$ cat src/rtl/mmss_pkg.sv
// rtl/mmss_pkg.sv - shared mode encodings and digit constants for the mm:ss clock
package mmss_pkg;

  localparam int DIG_W        = 4;
  localparam int BCD_MAX_ONES = 9;

  typedef enum logic [1:0] {
    MODE_RUN     = 2'b00,
    MODE_SET_MIN = 2'b01,
    MODE_SET_SEC = 2'b10,
    MODE_BAD     = 2'b11
  } mode_e;

  // Illegal encoding recovers to RUN rather than sticking.
  function automatic mode_e next_mode(input mode_e cur);
    case (cur)
      MODE_RUN:     next_mode = MODE_SET_MIN;
      MODE_SET_MIN: next_mode = MODE_SET_SEC;
      default:      next_mode = MODE_RUN;
    endcase
  endfunction

endpackage

$ cat src/rtl/mmss_clock_ctrl_if.sv
// rtl/mmss_clock_ctrl_if.sv - button/tick inputs and display outputs of the mm:ss clock
interface mmss_clock_ctrl_if #(
  parameter int DIG_W = mmss_pkg::DIG_W
);
  import mmss_pkg::*;

  logic             tick;
  logic             mode_btn;
  logic             inc_btn;
  logic [DIG_W-1:0] sec_lo;
  logic [DIG_W-1:0] sec_hi;
  logic [DIG_W-1:0] min_lo;
  logic [DIG_W-1:0] min_hi;
  logic [1:0]       mode;
  logic             blink;
  logic             hour_pulse;

  modport master (
    output tick, mode_btn, inc_btn,
    input  sec_lo, sec_hi, min_lo, min_hi, mode, blink, hour_pulse
  );

  modport slave (
    input  tick, mode_btn, inc_btn,
    output sec_lo, sec_hi, min_lo, min_hi, mode, blink, hour_pulse
  );

endinterface

$ cat src/rtl/bcd_digit_ctr.sv
// rtl/bcd_digit_ctr.sv - one BCD digit with enable/clear and a terminal-value flag
module bcd_digit_ctr #(
  parameter int DIG_W = 4,
  parameter int MAX   = 9
) (
  input  logic             clk,
  input  logic             rst,
  input  logic             en,
  input  logic             clr,
  output logic [DIG_W-1:0] q,
  output logic             at_max
);

  logic [DIG_W-1:0] q_q;
  logic [DIG_W-1:0] q_d;
  logic [DIG_W-1:0] carry;
  logic [DIG_W-1:0] inc_val;

  always_comb begin
    carry    = '0;
    carry[0] = 1'b1;
    for (int i = 1; i < DIG_W; i++) begin
      carry[i] = q_q[i-1] & carry[i-1];
    end
    inc_val = q_q ^ carry;
  end

  // ">=" so an out-of-range value is treated as terminal and clears on its next enable.
  assign at_max = (q_q >= DIG_W'(MAX));

  always_comb begin
    q_d = q_q;
    if (en && clr) begin
      q_d = '0;
    end else if (en) begin
      q_d = inc_val;
    end
  end

  always_ff @(posedge clk) begin
    if (rst) begin
      q_q <= '0;
    end else begin
      q_q <= q_d;
    end
  end

  assign q = q_q;

endmodule

$ cat src/rtl/mmss_clock_ctrl.sv
// rtl/mmss_clock_ctrl.sv - mm:ss timekeeping: mode FSM, digit enable/clear cascade, blink, hour pulse
module mmss_clock_ctrl #(
  parameter int SEC_TENS_MAX = 5,
  parameter int MIN_TENS_MAX = 5,
  parameter int DIG_W        = mmss_pkg::DIG_W
) (
  input  logic               clk,
  input  logic               rst,
  mmss_clock_ctrl_if.slave   bus
);
  import mmss_pkg::*;

  mode_e            mode_q;
  logic             blink_q;
  logic             hour_pulse_q;
  logic             hour_pulse_d;

  logic             tick_run;
  logic             inc_eff;
  logic             en_s0, en_s1, en_m0, en_m1;
  logic             clr_s0, clr_s1, clr_m0, clr_m1;
  logic             max_s0, max_s1, max_m0, max_m1;
  logic [DIG_W-1:0] s0, s1, m0, m1;

  // A coincident mode press swallows the increment.
  assign tick_run = bus.tick && (mode_q == MODE_RUN);
  assign inc_eff  = bus.inc_btn && !bus.mode_btn;

  assign en_s0 = tick_run || (inc_eff && mode_q == MODE_SET_SEC);
  assign en_s1 = en_s0 && max_s0;
  assign en_m0 = (tick_run && max_s0 && max_s1) || (inc_eff && mode_q == MODE_SET_MIN);
  assign en_m1 = en_m0 && max_m0;

  assign clr_s0 = en_s0 && max_s0;
  assign clr_s1 = en_s1 && max_s1;
  assign clr_m0 = en_m0 && max_m0;
  assign clr_m1 = en_m1 && max_m1;

  assign hour_pulse_d = tick_run && max_s0 && max_s1 && max_m0 && max_m1;

  bcd_digit_ctr #(.DIG_W(DIG_W), .MAX(BCD_MAX_ONES)) u_sec_lo (
    .clk(clk), .rst(rst), .en(en_s0), .clr(clr_s0), .q(s0), .at_max(max_s0)
  );
  bcd_digit_ctr #(.DIG_W(DIG_W), .MAX(SEC_TENS_MAX)) u_sec_hi (
    .clk(clk), .rst(rst), .en(en_s1), .clr(clr_s1), .q(s1), .at_max(max_s1)
  );
  bcd_digit_ctr #(.DIG_W(DIG_W), .MAX(BCD_MAX_ONES)) u_min_lo (
    .clk(clk), .rst(rst), .en(en_m0), .clr(clr_m0), .q(m0), .at_max(max_m0)
  );
  bcd_digit_ctr #(.DIG_W(DIG_W), .MAX(MIN_TENS_MAX)) u_min_hi (
    .clk(clk), .rst(rst), .en(en_m1), .clr(clr_m1), .q(m1), .at_max(max_m1)
  );

  always_ff @(posedge clk) begin
    if (rst) begin
      mode_q       <= MODE_RUN;
      blink_q      <= 1'b0;
      hour_pulse_q <= 1'b0;
    end else begin
      hour_pulse_q <= hour_pulse_d;
      if (bus.mode_btn) begin
        mode_q  <= next_mode(mode_q);
        blink_q <= 1'b0;
      end else begin
        case (mode_q)
          MODE_SET_MIN, MODE_SET_SEC: begin
            if (bus.inc_btn) begin
              blink_q <= 1'b0;
            end else if (bus.tick) begin
              blink_q <= ~blink_q;
            end
          end
          MODE_RUN: begin
            blink_q <= 1'b0;
          end
          default: begin
            mode_q  <= MODE_RUN;
            blink_q <= 1'b0;
          end
        endcase
      end
    end
  end

  assign bus.sec_lo     = s0;
  assign bus.sec_hi     = s1;
  assign bus.min_lo     = m0;
  assign bus.min_hi     = m1;
  assign bus.mode       = mode_q;
  assign bus.blink      = blink_q;
  assign bus.hour_pulse = hour_pulse_q;

endmodule

$ cat src/flat_wrapper.sv
// flat-port wrapper written by rule: the top's interface ports become plain ports
module mmss_clock_ctrl_flat import mmss_pkg::*;
#(
  parameter int SEC_TENS_MAX = 5,
  parameter int MIN_TENS_MAX = 5,
  parameter int DIG_W        = mmss_pkg::DIG_W
)
  (clk, rst, bus_tick, bus_mode_btn, bus_inc_btn, bus_sec_lo, bus_sec_hi, bus_min_lo, bus_min_hi, bus_mode, bus_blink, bus_hour_pulse);
  mmss_clock_ctrl_if #(.DIG_W(DIG_W)) bus_i ();
  input  logic clk;
  input  logic rst;
  input wire logic [$bits(bus_i.tick)-1:0] bus_tick;
  input wire logic [$bits(bus_i.mode_btn)-1:0] bus_mode_btn;
  input wire logic [$bits(bus_i.inc_btn)-1:0] bus_inc_btn;
  output wire logic [$bits(bus_i.sec_lo)-1:0] bus_sec_lo;
  output wire logic [$bits(bus_i.sec_hi)-1:0] bus_sec_hi;
  output wire logic [$bits(bus_i.min_lo)-1:0] bus_min_lo;
  output wire logic [$bits(bus_i.min_hi)-1:0] bus_min_hi;
  output wire logic [$bits(bus_i.mode)-1:0] bus_mode;
  output wire logic [$bits(bus_i.blink)-1:0] bus_blink;
  output wire logic [$bits(bus_i.hour_pulse)-1:0] bus_hour_pulse;
  assign bus_i.tick = bus_tick;
  assign bus_i.mode_btn = bus_mode_btn;
  assign bus_i.inc_btn = bus_inc_btn;
  assign bus_sec_lo = bus_i.sec_lo;
  assign bus_sec_hi = bus_i.sec_hi;
  assign bus_min_lo = bus_i.min_lo;
  assign bus_min_hi = bus_i.min_hi;
  assign bus_mode = bus_i.mode;
  assign bus_blink = bus_i.blink;
  assign bus_hour_pulse = bus_i.hour_pulse;
  mmss_clock_ctrl #(.SEC_TENS_MAX(SEC_TENS_MAX), .MIN_TENS_MAX(MIN_TENS_MAX), .DIG_W(DIG_W)) u_core (.clk(clk), .rst(rst), .bus(bus_i));
endmodule
$ cat config.mk
export PLATFORM = ihp-sg13g2
export DESIGN_NAME = mmss_clock_ctrl_flat
export DESIGN_NICKNAME = d
export VERILOG_FILES = /design/src/rtl/mmss_pkg.sv /design/src/rtl/mmss_clock_ctrl_if.sv /design/src/rtl/bcd_digit_ctr.sv /design/src/rtl/mmss_clock_ctrl.sv /design/src/flat_wrapper.sv
export SDC_FILE = /design/constraint.sdc
export NUM_CORES = 1
export LEC_CHECK = 0
export BUFFER_PORTS_ARGS = -buffer_cell sg13g2_buf_4
export CAP_MARGIN = 5
export CORE_MARGIN = 18
export CORE_UTILIZATION = 49
export DETAILED_ROUTE_END_ITERATION = 16
export GPL_TIMING_DRIVEN = 0
export PLACE_DENSITY = 0.78
export SYNTH_ARGS = -nofsm -noshare
export SYNTH_HDL_FRONTEND = slang
export SYNTH_SLANG_ARGS = --single-unit
$ cat constraint.sdc
create_clock -name clk -period 1.1 [get_ports clk]
set_input_delay 0.11 -clock clk [delete_from_list [all_inputs] [get_ports clk]]
set_output_delay 0.11 -clock clk [all_outputs]
set_load 0.01 [all_outputs]
==> results of run 1 <==
[final cells by class]
type,count,area (µm²),share of cell area [%]
tie,20,145.2,5.263
timing repair buffer,50,575.2,20.86
multi-input combinational,93,918.1,33.29
buffer,2,30.84,1.118
sequential,20,988.8,35.86
inverter,10,54.43,1.974
clock buffer,5,45.36,1.645
[per-layer routing]
metal   vias up  routed length [µm]  global-route usage (%)
Metal1      589                   -                       -
Metal2      476                2372                   17.02
Metal3       41                1642                   8.963
Metal4        0                 150                  0.4040
Metal5        -                   0                       0
[critical path, stage by stage (launching register included)]
cell and delay (ns):
dfrbpq_1 0.24, o21ai_1 0.11, a221oi_1 0.17, buf_2 0.12, o21ai_1 0.07, buf_2 0.11
or3_1 0.15, a21oi_1 0.06
[cells by family after synthesis]
logic type	Yosys count
and+or+nand+nor	57
AOI/OAI and AO/OA	31
DFF	20
buffers and inverters	13
muxes	3
xor gates and xnor gates	2
other	1
[metrics by stage]
step / hold slack [ns] / area (µm²) / std cells / power (W) / utilization [%]
global route: 0.03720 / 2758 / 200 / 0.001462 / 71.97
floorplan: 0.1700 / 2125 / 146 / 0.001110 / -
finish: 0.05647 / 2758 / 200 / 0.001410 / 71.97
detailed placement: 0.2611 / 2502 / 174 / 0.001168 / 65.29
global placement: 0.2579 / 2473 / 170 / 0.001159 / 64.54
CTS: 0.05340 / 2729 / 199 / 0.001406 / 71.21
[cell usage after synthesis]
library cell   n
o21ai_1       14
inv_1         10
nand2_1        7
buf_1          2
tiehi          1
mux2_1         3
xor2_1         1
nor4_1         1
nor3_1         9
and3_1         1
or3_1          3
buf_8          1
nand3_1        2
nand4_1        4
a221oi_1       1
nand2b_1       5
nand3b_1       3
a21o_1         1
a21oi_1       13
nor2_1        11
or2_1          2
xnor2_1        1
nor2b_1        4
or4_1          2
dfrbpq_1      20
a22oi_1        2
and2_1         3
[flip-flops by register name (all words and copies together), names as in the netlist]
| register | count |
|---|---|
| u_core.bus.blink | 1 |
| u_core.u_min_lo.q | 4 |
| u_core.u_min_hi.q | 4 |
| u_core.u_sec_hi.q | 4 |
| u_core.bus.mode | 2 |
| u_core.u_sec_lo.q | 4 |
| u_core.bus.hour_pulse | 1 |
[worst min-delay path by stage]
stage,end,slack [ns],startpoint,cells past startpoint
after floorplan,u_core.bus.blink$_SDFFE_PP0P_,0.17,bus_mode_btn,1
after global placement,u_core.bus.blink$_SDFFE_PP0P_,0.26,bus_inc_btn,2
after detailed placement,u_core.bus.blink$_SDFFE_PP0P_,0.26,bus_inc_btn,2
after CTS,u_core.bus.blink$_SDFFE_PP0P_,0.05,bus_inc_btn,2
after global routing,u_core.bus.blink$_SDFFE_PP0P_,0.04,bus_inc_btn,2
final,u_core.bus.blink$_SDFFE_PP0P_,0.06,bus_inc_btn,2
[power breakdown]
| group | switching [W] | internal [W] |
|---|---|---|
| clock | 0.000153 | 0.0000906 |
| combinational | 0.0000642 | 0.0000728 |
| sequential | 0.0000227 | 0.00101 |
[what timing repair did]
| action | 4_1_cts | 5_1_grt |
|---|---|---|
| pin swaps | 4 | 7 |
| setup buffers | 20 | 6 |
| gates resized for setup | 10 | 4 |
| endpoints found under the hold margin | 0 | 0 |
| endpoints found under the setup margin | 13 | 15 |
| hold buffers | 0 | 0 |
==> impl_metrics.json, run 1 <==
{
  "outcome": "finished, violations left",
  "violations": "negative setup slack",
  "dieHeight_um": 99.68,
  "ir_worst_vdd_mv": 3.586,
  "syn_to_final_growth_pct": 38.81,
  "critical_path.endpoint": "u_core.u_min_hi.q[1]$_SDFFE_PP0P_",
  "diodes": 0,
  "setup_ws_ns": -0.06851,
  "dr_total_vias": 1106,
  "dp_hpwl_um": 2815,
  "vias_per_cell": 5.530,
  "fin_skew_ns": 0.004958,
  "synthMuxAreaShare_pct": 2.740,
  "cts_sinks": 20,
  "tns_ns": -0.4020,
  "final_common_cell": "buf_4",
  "cp-startpoint": "u_core.u_sec_hi.q[2]$_SDFFE_PP0P_",
  "fill_cells": 190,
  "routed_wl_um": 4165,
  "synthSimpleGateAreaFrac_pct": 26.67,
  "synth_compound_area_share_pct": 14.79,
  "synth_area_leaders": "dfrbpq_1 49%, o21ai_1 6.4%, a21oi_1 5.9%",
  "grt_max_degree": 9,
  "drv_cap": 0,
  "overflow": 0,
  "r2r-end": "u_core.u_min_hi.q[1]$_SDFFE_PP0P_",
  "clockBufferDepth": 2,
  "reg2reg_from": "u_core.u_sec_hi.q[2]$_SDFFE_PP0P_",
  "hp-class": "primary input to flop",
  "worstSetupStartpointType": "flop",
  "reg2regPathDepth": 7,
  "fmax_ghz": 0.8558,
  "drc": 0,
  "ys_seq_area_share_pct": 49.32,
  "p_leak_nw": 83.42,
  "clk_pin_slew_worst_paths_ns": 0.06,
  "fin_crit_ns": 1.169,
  "tritoncts": "built",
  "grt_pass1_wl_um": 6696,
  "yosys_warnings": 1,
  "synth_xor_xnor_area_share_pct": 1.461,
  "crit_fanout": 5,
  "yosys.area.top_type": "dfrbpq_1",
  "rows": 16,
  "synth_cell_types": 27,
  "dp_slack_ns": -0.1536,
  "setup-violations-final": 9,
  "rrSetupSlack_ns": -0.07,
  "clock_latency_ns": 0.19,
  "antenna_left": 0,
  "grt_pass1_vias": 1077,
  "fanout_violations": 0,
  "synth_top_area_share_pct": 49.32,
  "core_um2": 3832,
  "avgSynthCellArea_um2": 15.64,
  "drv_slew": 0,
  "tightest_slew_ns": 0.1935,
  "rsz0062_at_grt": "true",
  "drive_gt1_share_pct": 21.50,
  "start_util_pct": 51.85,
  "cts_made_buffers": 5,
  "cp.arrival_ns": 1.24,
  "tap_cells": 0,
  "relSlewSlack_pct": 92.28,
  "clock-root-buffer": "buf_2",
  "endpoint_kind": "flop",
  "synth_area_um2": 1987,
  "hold_violations": 0,
  "powerDensity_nw_per_um2": 511.1,
  "cp.required_ns": 1.17,
  "synth_seq_cells": 20,
  "die_x_um": 99.68,
  "post_drt_wl_per_cell_um": 20.83,
  "pin_count": 25,
  "worstSetupPathType": "flop to flop",
  "fin_nets": 207,
  "final_cell_mix": "24 x buf_4, 22 x buf_1, 20 x tiehi, 15 x dfrbpq_1, 14 x o21ai_1",
  "portBuffers": 24,
  "h-tree-depth": 2,
  "antenna_found_initial": 0,
  "timing.final.crit_share_pct": 106.2,
  "syn_inst": 127,
  "drt-initial-drc-count": 76,
  "synth_comb_area_leader": "simple AND/OR/NAND/NOR gates",
  "dieArea_um2": 9935,
  "gp_congestion": 0.4902,
  "drt_first_pass_iters": 4,
  "gr-usage-all-layers_pct": 6.329
}
No activity file was read; power rests on OpenSTA's default activity.
==> inputs of run 2 (changes only) <==
- CORE_AREA: unset -> 18 18 81 84
- CORE_MARGIN: 18 -> unset
- CORE_UTILIZATION: 49 -> unset
- DIE_AREA: unset -> 0 0 99 102
- PLACE_DENSITY: 0.78 -> 0.77
- clock period: 1.1 -> 1.3 ns (I/O delays scaled with it)
==> run 2 against run 1 <==
- critical path type unchanged
- non-clock buffer count down 18
- the flow now finishes without violations
- cell count decreased by 9.0%
- register-to-register slack improved by 0.16 ns
- sequential power fell by 16%
- die area grew 1.6%
- total power fell by 16%
==> impl_metrics.json, run 2 (same netlist as run 1, synthesis figures left out) <==
{
  "outcome": "finished, final reports clean",
  "fin_crit_ns": 1.207,
  "fanout_violations": 0,
  "antenna_found_initial": 0,
  "antenna_left": 0,
  "r2r-end": "u_core.u_min_hi.q[0]$_SDFFE_PP0P_",
  "h-tree-depth": 2,
  "p_leak_nw": 99.98,
  "portBuffers": 24,
  "holdPathStages": 2,
  "cts_made_buffers": 5,
  "dp_slack_ns": 0.03310,
  "powerDensity_nw_per_um2": 458.2,
  "rows": 17,
  "pin_count": 25,
  "vias_per_cell": 5.725,
  "tap_cells": 0,
  "setup_ws_ns": 0.09300,
  "core_um2": 4010,
  "drt_first_pass_iters": 4,
  "tns_ns": 0,
  "fin_skew_ns": 0.01532,
  "cp_num_buf_inv": 2,
  "clk_pin_slew_worst_paths_ns": 0.07,
  "cp_num_cells": 7,
  "grt_pass1_wl_um": 6019,
  "drv_slew": 0,
  "crit_chain": "o21ai_1 -> a221oi_1 -> o21ai_1 -> buf_2 -> buf_1 -> nand2b_1 -> a21oi_1",
  "endpoint_kind": "flop",
  "critPathSlowestCell": "dfrbpq_1",
  "gr-usage-all-layers_pct": 5.496,
  "reg2reg_from": "u_core.u_sec_hi.q[0]$_SDFFE_PP0P_",
  "fill_cells": 221,
  "holdCritStartpoint": "bus_inc_btn",
  "total_power_w": 0.001185,
  "rrSetupSlack_ns": 0.09,
  "relSlewSlack_pct": 90.26,
  "drive_gt1_share_pct": 19.23,
  "die_x_um": 99,
  "final_common_cell": "buf_4",
  "dp_hpwl_um": 2843,
  "syn_to_final_growth_pct": 30.14,
  "hold_violations": 0,
  "worstSetupPathType": "flop to flop",
  "worstSetupStartpointType": "flop",
  "hp-class": "primary input to flop",
  "drc": 0,
  "final_cell_area_um2": 2586,
  "grt_max_degree": 9,
  "drv_cap": 0,
  "routed_wl_um": 3722,
  "dieHeight_um": 102,
  "grt_pass1_vias": 983,
  "clock-root-buffer": "buf_2",
  "gp_congestion": 0.4812,
  "critical_path.max_stage_delay_ns": 0.26,
  "hold_end": "u_core.bus.blink$_SDFFE_PP0P_",
  "timing.final.crit_share_pct": 92.85,
  "dr_total_vias": 1042,
  "fin_nets": 189,
  "dpl_cell_area_um2": 2502,
  "dieArea_um2": 10100,
  "post_drt_wl_per_cell_um": 20.45,
  "cp_top_family": "compound AO/OA/AOI/OAI gates",
  "ir_worst_vdd_mv": 2.689,
  "placed_cells": 174,
  "start_util_pct": 49.55,
  "overflow": 0,
  "fmax_ghz": 0.8285,
  "cp.required_ns": 1.38,
  "path_common_cell": "o21ai_1",
  "cts_sinks": 20,
  "final_cells": 182,
  "rsz0062_at_grt": "false",
  "crit_fanout": 8,
  "tightest_slew_ns": 0.2442,
  "tritoncts": "built",
  "reg2regPathDepth": 7,
  "clockBufferDepth": 2,
  "drt-initial-drc-count": 69,
  "diodes": 0,
  "clock_latency_ns": 0.20,
  "final_cell_mix": "25 x buf_4, 20 x tiehi, 19 x dfrbpq_1, 14 x o21ai_1, 13 x a21oi_1",
  "setup-violations-final": 0,
  "cp.arrival_ns": 1.29
}
run 2: cell types whose count changed in the layout (fill, tap and decap cells not counted), sizes merged:
cell and change:
buf -18
run 2: per-layer routing:
layer	routed length, µm	up-vias	GRT usage, %	share of wire, %
Metal2	1967	461	14.15	53
Metal4	167	0	0.1410	4.5
Metal3	1587	29	8.287	43
Metal1	-	552	-	-
Metal5	0	-	0	0
run 2: area by class of cell:
class / instances / area, µm² / area share (%)
Sequential cell: 20 / 981.6 / 37.96
Multi-Input combinational cell: 93 / 910.8 / 35.23
Timing Repair Buffer: 31 / 410.1 / 15.86
Buffer: 3 / 38.10 / 1.474
Clock buffer: 5 / 45.36 / 1.754
Inverter: 10 / 54.43 / 2.105
Tie cell: 20 / 145.2 / 5.614
run 2: report_power, final:
part / switching [W] / internal [W]
registers: 0.0000189 / 0.000849
logic: 0.0000505 / 0.0000553
clock network: 0.000134 / 0.0000767
total: 0.000203 / 0.000981
run 2: worst max-delay path by stage:
stage	from	endpoint	slack (ns)
2_1_floorplan	u_core.u_sec_hi.q[0]$_SDFFE_PP0P_	u_core.u_min_lo.q[2]$_SDFFE_PP0P_	0.20
3_3_place_gp	u_core.u_sec_hi.q[0]$_SDFFE_PP0P_	u_core.u_min_hi.q[1]$_SDFFE_PP0P_	0.07
3_5_place_dp	u_core.u_sec_hi.q[0]$_SDFFE_PP0P_	u_core.u_min_hi.q[1]$_SDFFE_PP0P_	0.03
4_1_cts	u_core.u_sec_lo.q[3]$_SDFFE_PP0P_	u_core.u_min_hi.q[1]$_SDFFE_PP0P_	0.01
5_1_grt	u_core.u_sec_hi.q[0]$_SDFFE_PP0P_	u_core.u_min_hi.q[0]$_SDFFE_PP0P_	0.01
6_report	u_core.u_sec_hi.q[0]$_SDFFE_PP0P_	u_core.u_min_hi.q[0]$_SDFFE_PP0P_	0.09
run 2: per-stage QoR:
stage | utilization, % | hold WS [ns]
global route | 64.48 | 0.05257
floorplan | - | 0.1900
detailed placement | 62.40 | 0.2810
finish | 64.48 | 0.07894
CTS | 63.53 | 0.07099
global placement | 61.67 | 0.2807
run 2: timing repair:
item,4_1_cts,5_1_grt
setup endpoints to repair,0,12
setup buffers,0,3
resized for setup,0,3
hold buffers,0,0
